### src/rtl/dx_xm_pipe_regs.sv
// rv32i instruction classes plus the ID/EX and EX/MEM pipeline registers with stall/flush protocol checking.
// Optional performance counters are built only when DX_XM_PERF_CNT_EN is defined.

package rv32i_pkg;
   typedef enum logic [2:0] {
      R_TYPE      = 3'd0,
      I_TYPE_ALU  = 3'd1,
      I_TYPE_LOAD = 3'd2,
      I_TYPE_JALR = 3'd3,
      S_TYPE      = 3'd4,
      B_TYPE      = 3'd5,
      U_TYPE      = 3'd6,
      J_TYPE      = 3'd7
   } instr_type_t;
endpackage

// state | meaning
// RUN   | normal flow, no load-use bubble pending
// HOLD  | load-use bubble inserted, waiting for stallD to drop
module dx_xm_pipe_regs
   import rv32i_pkg::*;
#(
   parameter int REG_WIDTH = 5,
   parameter int XLEN      = 32
) (
   input  logic                 clk,
   input  logic                 rst_n,
   input  logic                 stallD,
   input  logic                 flushE,
   input  logic                 validD,
   input  instr_type_t          instr_typeD,
   input  logic [REG_WIDTH-1:0] Rs1D,
   input  logic [REG_WIDTH-1:0] Rs2D,
   input  logic [REG_WIDTH-1:0] RdD,
   input  logic [XLEN-1:0]      pcD,
   input  logic [XLEN-1:0]      rs1_dataD,
   input  logic [XLEN-1:0]      rs2_dataD,
   input  logic [XLEN-1:0]      immD,
   input  logic [XLEN-1:0]      alu_resultE,
   output logic                 validE,
   output instr_type_t          regwriteE,
   output logic [REG_WIDTH-1:0] Rs1E,
   output logic [REG_WIDTH-1:0] Rs2E,
   output logic [REG_WIDTH-1:0] RdE,
   output logic [XLEN-1:0]      pcE,
   output logic [XLEN-1:0]      rs1_dataE,
   output logic [XLEN-1:0]      rs2_dataE,
   output logic [XLEN-1:0]      immE,
   output logic                 validM,
   output instr_type_t          regwriteM,
   output logic [REG_WIDTH-1:0] RdM,
   output logic [XLEN-1:0]      alu_resultM,
   output logic [XLEN-1:0]      rs2_dataM,
   output logic                 proto_err,
   output logic [31:0]          bubble_cnt,
   output logic [31:0]          instr_cnt
);

   typedef enum logic {RUN, HOLD} protoState_t;

   protoState_t protoState;
   logic        bubbleReq;
   logic        loadBubbleE;

   assign bubbleReq   = stallD | flushE;
   assign loadBubbleE = bubbleReq | ~validD;

   // Bubbles carry S_TYPE so hazard_unit never sees a writing class with Rd=0.
   always_ff @(posedge clk or negedge rst_n) begin
      if (!rst_n) begin
         validE    <= 1'b0;
         regwriteE <= S_TYPE;
         Rs1E      <= '0;
         Rs2E      <= '0;
         RdE       <= '0;
         pcE       <= '0;
         rs1_dataE <= '0;
         rs2_dataE <= '0;
         immE      <= '0;
      end else if (loadBubbleE) begin
         validE    <= 1'b0;
         regwriteE <= S_TYPE;
         Rs1E      <= '0;
         Rs2E      <= '0;
         RdE       <= '0;
         pcE       <= '0;
         rs1_dataE <= '0;
         rs2_dataE <= '0;
         immE      <= '0;
      end else begin
         validE    <= 1'b1;
         regwriteE <= instr_typeD;
         Rs1E      <= Rs1D;
         Rs2E      <= Rs2D;
         RdE       <= RdD;
         pcE       <= pcD;
         rs1_dataE <= rs1_dataD;
         rs2_dataE <= rs2_dataD;
         immE      <= immD;
      end
   end

   always_ff @(posedge clk or negedge rst_n) begin
      if (!rst_n) begin
         validM      <= 1'b0;
         regwriteM   <= S_TYPE;
         RdM         <= '0;
         alu_resultM <= '0;
         rs2_dataM   <= '0;
      end else if (validE) begin
         validM      <= 1'b1;
         regwriteM   <= regwriteE;
         RdM         <= RdE;
         alu_resultM <= alu_resultE;
         rs2_dataM   <= rs2_dataE;
      end else begin
         validM      <= 1'b0;
         regwriteM   <= S_TYPE;
         RdM         <= '0;
         alu_resultM <= '0;
         rs2_dataM   <= '0;
      end
   end

   // A stall without the matching flush would replay the D instruction into E.
   always_ff @(posedge clk or negedge rst_n) begin
      if (!rst_n) begin
         protoState <= RUN;
         proto_err  <= 1'b0;
      end else begin
         if (stallD && !flushE) begin
            proto_err <= 1'b1;
         end
         case (protoState)
            RUN: begin
               if (stallD && flushE) begin
                  protoState <= HOLD;
               end
            end
            HOLD: begin
               if (!stallD) begin
                  protoState <= RUN;
               end
            end
            default: protoState <= RUN;
         endcase
      end
   end

`ifdef DX_XM_PERF_CNT_EN
   logic [31:0] bubbleCntQ;
   logic [31:0] instrCntQ;

   always_ff @(posedge clk or negedge rst_n) begin
      if (!rst_n) begin
         bubbleCntQ <= '0;
         instrCntQ  <= '0;
      end else begin
         if (bubbleReq) begin
            bubbleCntQ <= bubbleCntQ + 32'd1;
         end
         if (validE) begin
            instrCntQ <= instrCntQ + 32'd1;
         end
      end
   end

   assign bubble_cnt = bubbleCntQ;
   assign instr_cnt  = instrCntQ;
`else
   assign bubble_cnt = 32'd0;
   assign instr_cnt  = 32'd0;
`endif

endmodule

### config.mk
export PLATFORM = asap7
export DESIGN_NAME = dx_xm_pipe_regs
export DESIGN_NICKNAME = d
export VERILOG_FILES = /design/src/rtl/dx_xm_pipe_regs.sv
export SDC_FILE = /design/constraint.sdc
export NUM_CORES = 1
export LEC_CHECK = 0
export BUFFER_PORTS_ARGS = -buffer_cell BUFx2_ASAP7_75t_R
export CORE_MARGIN = 1.2
export CORE_UTILIZATION = 40
export CORNER = BC
export CTS_CLUSTER_SIZE = 30
export DETAILED_ROUTE_END_ITERATION = 6
export MAX_ROUTING_LAYER = M5
export PLACE_DENSITY = 0.7
export SYNTH_ARGS = -nofsm -noshare
export SYNTH_HDL_FRONTEND = slang
export SYNTH_SLANG_ARGS = --single-unit
export TNS_END_PERCENT = 10
### constraint.sdc
# times in ps, capacitances in fF
create_clock -name clk -period 260 [get_ports clk]
set_clock_uncertainty 5 [all_clocks]
set_input_delay 13 -clock clk [delete_from_list [all_inputs] [get_ports clk]]
set_output_delay 13 -clock clk [all_outputs]
set_load 10 [all_outputs]
==> impl_metrics.json, run 1 <==
{
  "status": "finished, violations left",
  "violations": "hold timing",
  "timing.final.ws_setup_ps": 43.0,
  "yosysWarningCount": 1,
  "syn_avg_cell_area_sq_um": 0.162,
  "setup_viol": 0,
  "netlist_instances": 786,
  "cts_inserted_buffers": 26,
  "cts_root_buffer": "BUFx4",
  "endpoint": "validE",
  "wl_um": 4510,
  "drv_slew": 0,
  "place.gp.congestion": 0.607,
  "power.leakage_nw": 105,
  "r2r_slack_ps": 83,
  "slew_headroom": 0.431,
  "power_switching_w": 0.000861,
  "r2r_cells": 4,
  "initial_utilization": 0.409,
  "clk_pin_slew_ps": 12,
  "track_usage": 0.137,
  "overflow": 0,
  "cts_resized": 0,
  "tightest_slew_ps": 182,
  "ctsHoldBuffers": 312,
  "nNetsFinal": 2271,
  "die-area_sq_um": 410,
  "drc": 0,
  "synth_area_sq_um": 127,
  "powerDensity_nw_per_um2": 11400,
  "critical_path.startpoint": "validE",
  "vias_per_cell": 5.70,
  "path_class": "reg -> out",
  "die_x_um": 20.2,
  "arrival_ps": 199,
  "wl_m2_um": 1230,
  "dp_worst_setup_slack_ps": 102,
  "cp-end-kind": "output pin",
  "routed.top_layer": "M5",
  "critPathLaunchType": "flop",
  "clkPwrFrac": 0.426,
  "dr_wl_m3_um": 2320,
  "vdd_drop_max_uv": 3510,
  "synth_seq_cells": 221,
  "timing.rr.start": "validE",
  "vias": 12700,
  "p_comb_frac": 0.257,
  "grt_max_degree": 55,
  "io_pins": 468,
  "fin_crit_sh": 0.834,
  "reg2reg_to": "alu_resultM[17]",
  "drive_gt1_frac": 0.617,
  "layout_min_cycle_time_ps": 217,
  "n_antenna_cell": 0,
  "cp_data_required_time_ps": 242,
  "insertion_delay_ps": 72,
  "drt_first_pass_iters": 6,
  "p_int_w": 0.00165,
  "fmax_mhz": 4610,
  "wl_per_cell_um": 2.02,
  "hold_path.class": "in -> reg",
  "tns_ps": 0,
  "core_sq_um": 312,
  "yosysSeqAreaShare": 0.658,
  "fill_cells": 1172,
  "cts_tree": "done",
  "whs_ps": -28.8,
  "syn2layout_area_growth_pct": 73.6,
  "rows": 65,
  "ant_nets": 0,
  "io_buffers": 403,
  "grt_pass1_wl_um": 5500,
  "cp_max_fo": 18,
  "cts.htree.levels": 1,
  "switching_share": 0.343,
  "clk_path_buf_depth": 3,
  "grt_pass1_vias": 10500,
  "maxCapViolCount": 0,
  "m4_length_um": 649,
  "post-dp-hpwl_um": 2490,
  "seq_power_share": 0.317,
  "cts_setup_buffers": 0,
  "rsz0062_at_grt": "false",
  "synth_cell_types": 18,
  "first_iter_violations": 309,
  "hold_viol_final": 127,
  "cts.sinks": 221,
  "die_h_um": 20.2
}
## synth_stat cells
cell type	n	area, sq um
TIELOx1	1	0.0437
AND4x1	35	3.57
INVx2	1	0.0583
NAND2x1	1	0.0875
BUFx4f	12	1.40
BUFx6f	17	2.48
TIEHIx1	1	0.0437
NOR2x1	39	3.41
BUFx3	17	1.49
AND2x2	32	2.80
INVx3	1	0.0729
DFFASRHQNx1	221	83.8
INVx1	222	9.71
AND3x1	1	0.0875
AND4x2	110	12.8
AO21x1	1	0.0875
BUFx2	73	5.32
OR4x2	1	0.117
## cells by family (layout without fill, tap and decap cells)
logic type | count (synthesis) | count (layout) | share of synthesized area
buffers and inverters | 343 | 1378 | 0.161
flip-flops | 221 | 221 | 0.658
AND/OR/NAND/NOR | 219 | 219 | 0.180
other | 2 | 285 | 0.000687
AO/OA/AOI/OAI | 1 | 1 | 0.000687
## state kept, by name, summed over array words and instances, names as in the netlist
signal	cells
validE	1
rs2_dataM	32
proto_err	1
RdE	5
regwriteM	3
alu_resultM	32
Rs2E	5
RdM	5
regwriteE	3
validM	1
Rs1E	5
rs1_dataE	32
pcE	32
immE	32
rs2_dataE	32
## worst max-delay path: stages, from the launching register on
cell         delay [ps]
DFFASRHQNx1          43
INVx1                43
BUFx2                38
## layout make-up
cell class,count,area (sq um),share of cell area
well taps,130,3.79,0.0171
clock inverters,2,0.175,0.000791
repair buffers,1110,81.8,0.370
clock buffers,42,6.31,0.0286
inverters,224,9.84,0.0445
tie cells,285,12.5,0.0564
flip-flops and latches,221,83.8,0.379
multi-input cells,220,23.0,0.104
## layout by cell type (no fill, tap or decap), drive strengths merged
| cell type | Yosys | layout |
|---|---|---|
| BUF | 119 | 1152 |
| AO21 | 1 | 1 |
| AND4 | 145 | 145 |
| NAND2 | 1 | 1 |
| OR4 | 1 | 1 |
| DFFASRHQN | 221 | 221 |
| AND2 | 32 | 32 |
| TIEHI | 1 | 221 |
| INV | 224 | 226 |
| AND3 | 1 | 1 |
| TIELO | 1 | 64 |
| NOR2 | 39 | 39 |
## through the flow
step / utilization / hold WS (ps) / instance area, sq um / power, W / instances
after floorplan: - / -17.8 / 140 / 0.00115 / 1069
after global placement: 0.528 / 20.6 / 165 / 0.00125 / 1505
after detailed placement: 0.528 / 20.7 / 165 / 0.00125 / 1505
after CTS: 0.622 / -55.2 / 194 / 0.00238 / 1861
after global routing: 0.709 / -31.2 / 221 / 0.00257 / 2234
final: 0.709 / -28.8 / 221 / 0.00251 / 2234
## how the worst min path moves through the flow
stage | start | to | slack (ps) | depth (start not counted)
final | flushE | regwriteE[2] | -29 | 3
after global routing | flushE | regwriteE[2] | -31 | 3
after CTS | alu_resultE[28] | alu_resultM[28] | -55 | 2
after detailed placement | immD[29] | immE[29] | 21 | 2
after global placement | immD[8] | immE[8] | 21 | 2
after floorplan | rst_n | regwriteE[2] | -18 | 0
## metal layers
metal | GRT usage | up-vias
M7 | - | -
M6 | - | 0
M2 | 0.200 | 6500
M3 | 0.210 | 1249
M1 | - | 4640
M4 | 0.0578 | 334
M5 | 0.0493 | 0
## power groups by stage
stage,clock network (W),logic [W],registers [W]
CTS,0.00106,0.000521,0.000795
finish,0.00107,0.000645,0.000796
global placement,0,0.000435,0.000812
detailed placement,0,0.000436,0.000813
floorplan,0,0.000338,0.000811
global route,0.00111,0.000665,0.000797
Power figures use the tool's default switching activity.
==> run 2, diff against run 1 <==
Settings changed: PLACE_DENSITY 0.7 to 0.73.
Clock period 260 ps to 190 ps, I/O delays scaled along.
==> run 2 against run 1 <==
Compared with the run above: the flow still finishes with violations (hold timing); sequential share of layout area is 0.052 points lower; final cell count rose by 0.27%; non-clock buffer count up 9; combinational power grew 39%; via count increased by 1.4%; critical path type unchanged.
==> impl_metrics.json, run 2 (synthesized netlist as in run 1, its figures left out) <==
{
  "power.leakage_nw": 105,
  "grt_pass1_wl_um": 5500,
  "die_x_um": 20.2,
  "placed_area_sq_um": 165,
  "drive_gt1_frac": 0.618,
  "fmax_mhz": 5590,
  "wl_per_cell_um": 2.08,
  "final_common_cell": "BUFx2",
  "total_power_w": 0.00331,
  "arrival_ps": 164,
  "status": "finished, violations left",
  "layout_common_cells": "BUFx2, INVx1, DFFASRHQNx1, TIEHIx1, AND4x2",
  "slew_headroom": 0.570,
  "rsz0062_at_grt": "false",
  "place_inst": 1510,
  "wl_um": 4660,
  "io_buffers": 403,
  "regArea_sq_um": 83.8,
  "nNetsFinal": 2279,
  "fin_area_sq_um": 221,
  "fill_cells": 1196,
  "clk_pin_slew_ps": 13,
  "maxCapViolCount": 0,
  "clk_path_buf_depth": 3,
  "wl_m2_um": 1220,
  "vias_per_cell": 5.76,
  "layout.cells.non_filler": 2240,
  "critPathLaunchType": "flop",
  "tns_ps": 0,
  "core_sq_um": 312,
  "vdd_drop_max_uv": 5590,
  "drv_slew": 0,
  "m4_length_um": 629,
  "powerDensity_nw_per_um2": 14900,
  "setup_viol": 0,
  "cp-end-kind": "output pin",
  "multiInputGateArea_sq_um": 23.0,
  "tightest_slew_ps": 138,
  "violations": "hold timing",
  "grt_max_degree": 52,
  "cts_root_buffer": "BUFx4",
  "overflow": 0,
  "post-dp-hpwl_um": 2540,
  "syn2layout_area_growth_pct": 73.8,
  "drc": 0,
  "insertion_delay_ps": 72,
  "whs_ps": -21.6,
  "cts.htree.levels": 1,
  "die_h_um": 20.2,
  "cp_data_required_time_ps": 176,
  "hold_path.class": "in -> reg",
  "path_class": "reg -> out",
  "io_pins": 468,
  "ant_nets": 0,
  "grt_pass1_vias": 10600,
  "rows": 65,
  "drt_first_pass_iters": 4,
  "hold_viol_final": 137,
  "track_usage": 0.137,
  "first_iter_violations": 274,
  "die-area_sq_um": 410,
  "cts_tree": "done",
  "n_antenna_cell": 0,
  "layout_min_cycle_time_ps": 179,
  "dr_wl_m3_um": 2460,
  "r2r_slack_ps": 36,
  "place.gp.congestion": 0.597,
  "fin_crit_sh": 0.941,
  "initial_utilization": 0.409,
  "cts_inserted_buffers": 25,
  "cp_max_fo": 2,
  "vias": 12900,
  "cts.sinks": 221
}
[run 2: worst paths after layout]
| path | startpoint | end | depth (start not counted) |
|---|---|---|---|
| max in group asynchronous | rst_n | regwriteM[2] | 6 |
| min in group asynchronous | rst_n | regwriteM[0] | 6 |
| worst min-delay path | rs1_dataD[25] | rs1_dataE[25] | 5 |
| worst min register to register | rs2_dataE[27] | rs2_dataM[27] | 1 |
| worst max register to register | validE | alu_resultM[26] | 5 |
| worst max-delay path | validE | validE | 3 |
[run 2: stage by stage]
stage | utilization | hold WS (ps) | setup slack (ps)
3_3_place_gp | 0.531 | 17.1 | 51.0
2_1_floorplan | - | -21.3 | 54.0
4_1_cts | 0.622 | -59.1 | 7.45
3_5_place_dp | 0.531 | 17.2 | 50.2
5_1_grt | 0.710 | -26.3 | 3.42
6_report | 0.710 | -21.6 | 11.2
[run 2: repair_timing]
item | 4_1_cts | 5_1_grt
hold buffers | 312 | 376
setup endpoints to repair | 1 | 0
gates resized for setup | 5 | 0
hold endpoints to repair | 383 | 360
setup buffers | 1 | 0
[run 2: metal layers]
metal | track usage | vias up | share of wire
M2 | 0.187 | 6629 | 0.26
M7 | - | - | 0
M4 | 0.0558 | 350 | 0.13
M6 | - | 0 | 0
M1 | - | 4654 | -
M5 | 0.0486 | 0 | 0.074
M3 | 0.223 | 1272 | 0.53
[run 2: worst max-delay path, stage by stage, from the launching register on]
cell	delay [ps]
DFFASRHQNx1	46
INVx1	14
BUFx6f	15
BUFx6f	15
[run 2: report_power, final]
group | internal, W | switching, W
clock network | 0.000710 | 0.000608
logic | 0.000362 | 0.000536
registers | 0.00107 | 0.0000178
total | 0.00214 | 0.00116
[run 2: layout make-up]
class,instances,share of cell area
clock buffers,39,0.0248
clock inverters,2,0.000659
inverters,224,0.0444
multi-input cells,220,0.104
flip-flops and latches,221,0.378
well taps,130,0.0171
tie cells,285,0.0563
repair buffers,1119,0.374
==> run 3, diff against run 2 <==
Settings changed: CAP_MARGIN set to 10, CORE_MARGIN 1.2 to unset, REMOVE_ABC_BUFFERS set to 1.
==> run 3 against run 2 <==
Compared with the run above: clock-buffer cell count stayed put; via count is 1.2% lower; setup slack worse by 3.9 ps; the flow still finishes with violations (hold timing); sequential power hardly changed; worst hold slack worse by 6.1 ps; clock power is 14% higher; register-to-register slack worse by 9 ps.
==> impl_metrics.json, run 3 (synthesized netlist as in run 1, its figures left out) <==
{
  "hold_viol_final": 141,
  "status": "finished, violations left",
  "insertion_delay_ps": 75,
  "rows": 65,
  "path_class": "reg -> out",
  "final_common_cell": "BUFx2",
  "core_sq_um": 312,
  "cts_root_buffer": "BUFx4",
  "layout_common_cells": "BUFx2, DFFASRHQNx1, TIEHIx1, INVx1, AND4x2",
  "wl_um": 4570,
  "cts.htree.levels": 1,
  "maxCapViolCount": 0,
  "n_antenna_cell": 0,
  "power_switching_w": 0.00118,
  "p_comb_frac": 0.256,
  "nNetsFinal": 2274,
  "cp_data_required_time_ps": 176,
  "powerDensity_nw_per_um2": 15700,
  "place.gp.congestion": 0.610,
  "ant_nets": 0,
  "cp_max_fo": 18,
  "hold_path.class": "in -> reg",
  "wl_m2_um": 1180,
  "drt_first_pass_iters": 4,
  "wl_per_cell_um": 2.04,
  "p_int_w": 0.00231,
  "tightest_slew_ps": 156,
  "arrival_ps": 168,
  "vias": 12800,
  "die_x_um": 19.8,
  "drv_slew": 0,
  "violations": "hold timing",
  "io_pins": 468,
  "grt_pass1_wl_um": 5470,
  "total_power_w": 0.00349,
  "first_iter_violations": 405,
  "power.leakage_nw": 106,
  "die-area_sq_um": 394,
  "m4_length_um": 655,
  "syn2layout_area_growth_pct": 74.3,
  "fin_crit_sh": 0.962,
  "overflow": 0,
  "cts_tree": "done",
  "multiInputGateArea_sq_um": 23.0,
  "track_usage": 0.143,
  "clk_path_buf_depth": 3,
  "cts.sinks": 221,
  "whs_ps": -27.7,
  "switching_share": 0.339,
  "layout_min_cycle_time_ps": 183,
  "fill_cells": 1205,
  "critPathLaunchType": "flop",
  "clk_pin_slew_ps": 12,
  "setup_viol": 0,
  "vdd_drop_max_uv": 6050,
  "cp-end-kind": "output pin",
  "die_h_um": 19.8,
  "slew_headroom": 0.513,
  "grt_max_degree": 48,
  "grt_pass1_vias": 10400,
  "initial_utilization": 0.409,
  "drc": 0,
  "seq_power_share": 0.312,
  "regArea_sq_um": 83.8,
  "dr_wl_m3_um": 2400,
  "fmax_mhz": 5470,
  "cts_inserted_buffers": 25,
  "post-dp-hpwl_um": 2400,
  "io_buffers": 403,
  "vias_per_cell": 5.71,
  "clkPwrFrac": 0.432,
  "drive_gt1_frac": 0.618,
  "tns_ps": 0
}
-- run 3: cell count changes in the layout (fill, tap and decap cells not counted) --
| cell | change |
|---|---|
| INVx2 | +1 |
| BUFx12f | +2 |
| INVx3 | -1 |
| BUFx8 | +5 |
| BUFx12 | +3 |
| BUFx2 | -10 |
| INVx1 | -1 |
| BUFx4 | +1 |
| BUFx6f | -4 |
| BUFx3 | -2 |
-- run 3: power groups by stage --
stage | clock network (W) | registers [W] | logic [W]
2_1_floorplan | 0 | 0.00111 | 0.000376
3_3_place_gp | 0 | 0.00111 | 0.000597
3_5_place_dp | 0 | 0.00111 | 0.000599
4_1_cts | 0.00149 | 0.00109 | 0.000717
5_1_grt | 0.00156 | 0.00109 | 0.000921
6_report | 0.00151 | 0.00109 | 0.000894
-- run 3: layout make-up --
cell class              instances  area share
tie cells                     285      0.0561
inverters                     224      0.0444
well taps                     130      0.0171
clock buffers                  39      0.0292
repair buffers               1114       0.372
multi-input cells             220       0.104
clock inverters                 1    0.000328
flip-flops and latches        221       0.377
-- run 3: final timing paths --
path	start	to	slack, ps	cells after the start
hold reg to reg	regwriteE[2]	regwriteM[2]	29	1
setup / recovery	validE	validE	7	3
hold / removal	flushE	regwriteE[2]	-28	3
max in group asynchronous	rst_n	alu_resultM[7]	100	6
min in group asynchronous	rst_n	rs2_dataE[4]	8	5
setup reg to reg	validE	rs2_dataM[27]	27	2
-- run 3: stage by stage --
stage | setup slack, ps | util | std cells | cell area (sq um)
finish | 7.25 | 0.712 | 2234 | 222
detailed placement | 48.0 | 0.529 | 1506 | 165
floorplan | -162 | - | 950 | 129
global route | -0.618 | 0.712 | 2234 | 222
global placement | 47.6 | 0.529 | 1506 | 165
CTS | 0.675 | 0.624 | 1858 | 194
-- run 3: routing by layer --
layer / part of all wire / track usage
M2: 0.26 / 0.206
M3: 0.53 / 0.232
M4: 0.14 / 0.0529
M5: 0.072 / 0.0494
M6: 0 / -
M7: 0 / -
-- run 3: timing repair --
| item | in CTS | in global routing |
|---|---|---|
| pin swaps | 0 | 0 |
| setup endpoints to repair | 1 | 1 |
| cloned | 0 | 1 |
| hold buffers | 312 | 374 |
| resized for setup | 7 | 3 |
| hold endpoints to repair | 370 | 298 |
| setup buffers | 0 | 1 |
-- run 3: worst max-delay path, stage by stage (launching register included) --
cell and delay, ps:
DFFASRHQNx1 46, INVx2 13, BUFx12f 16, BUFx12f 17
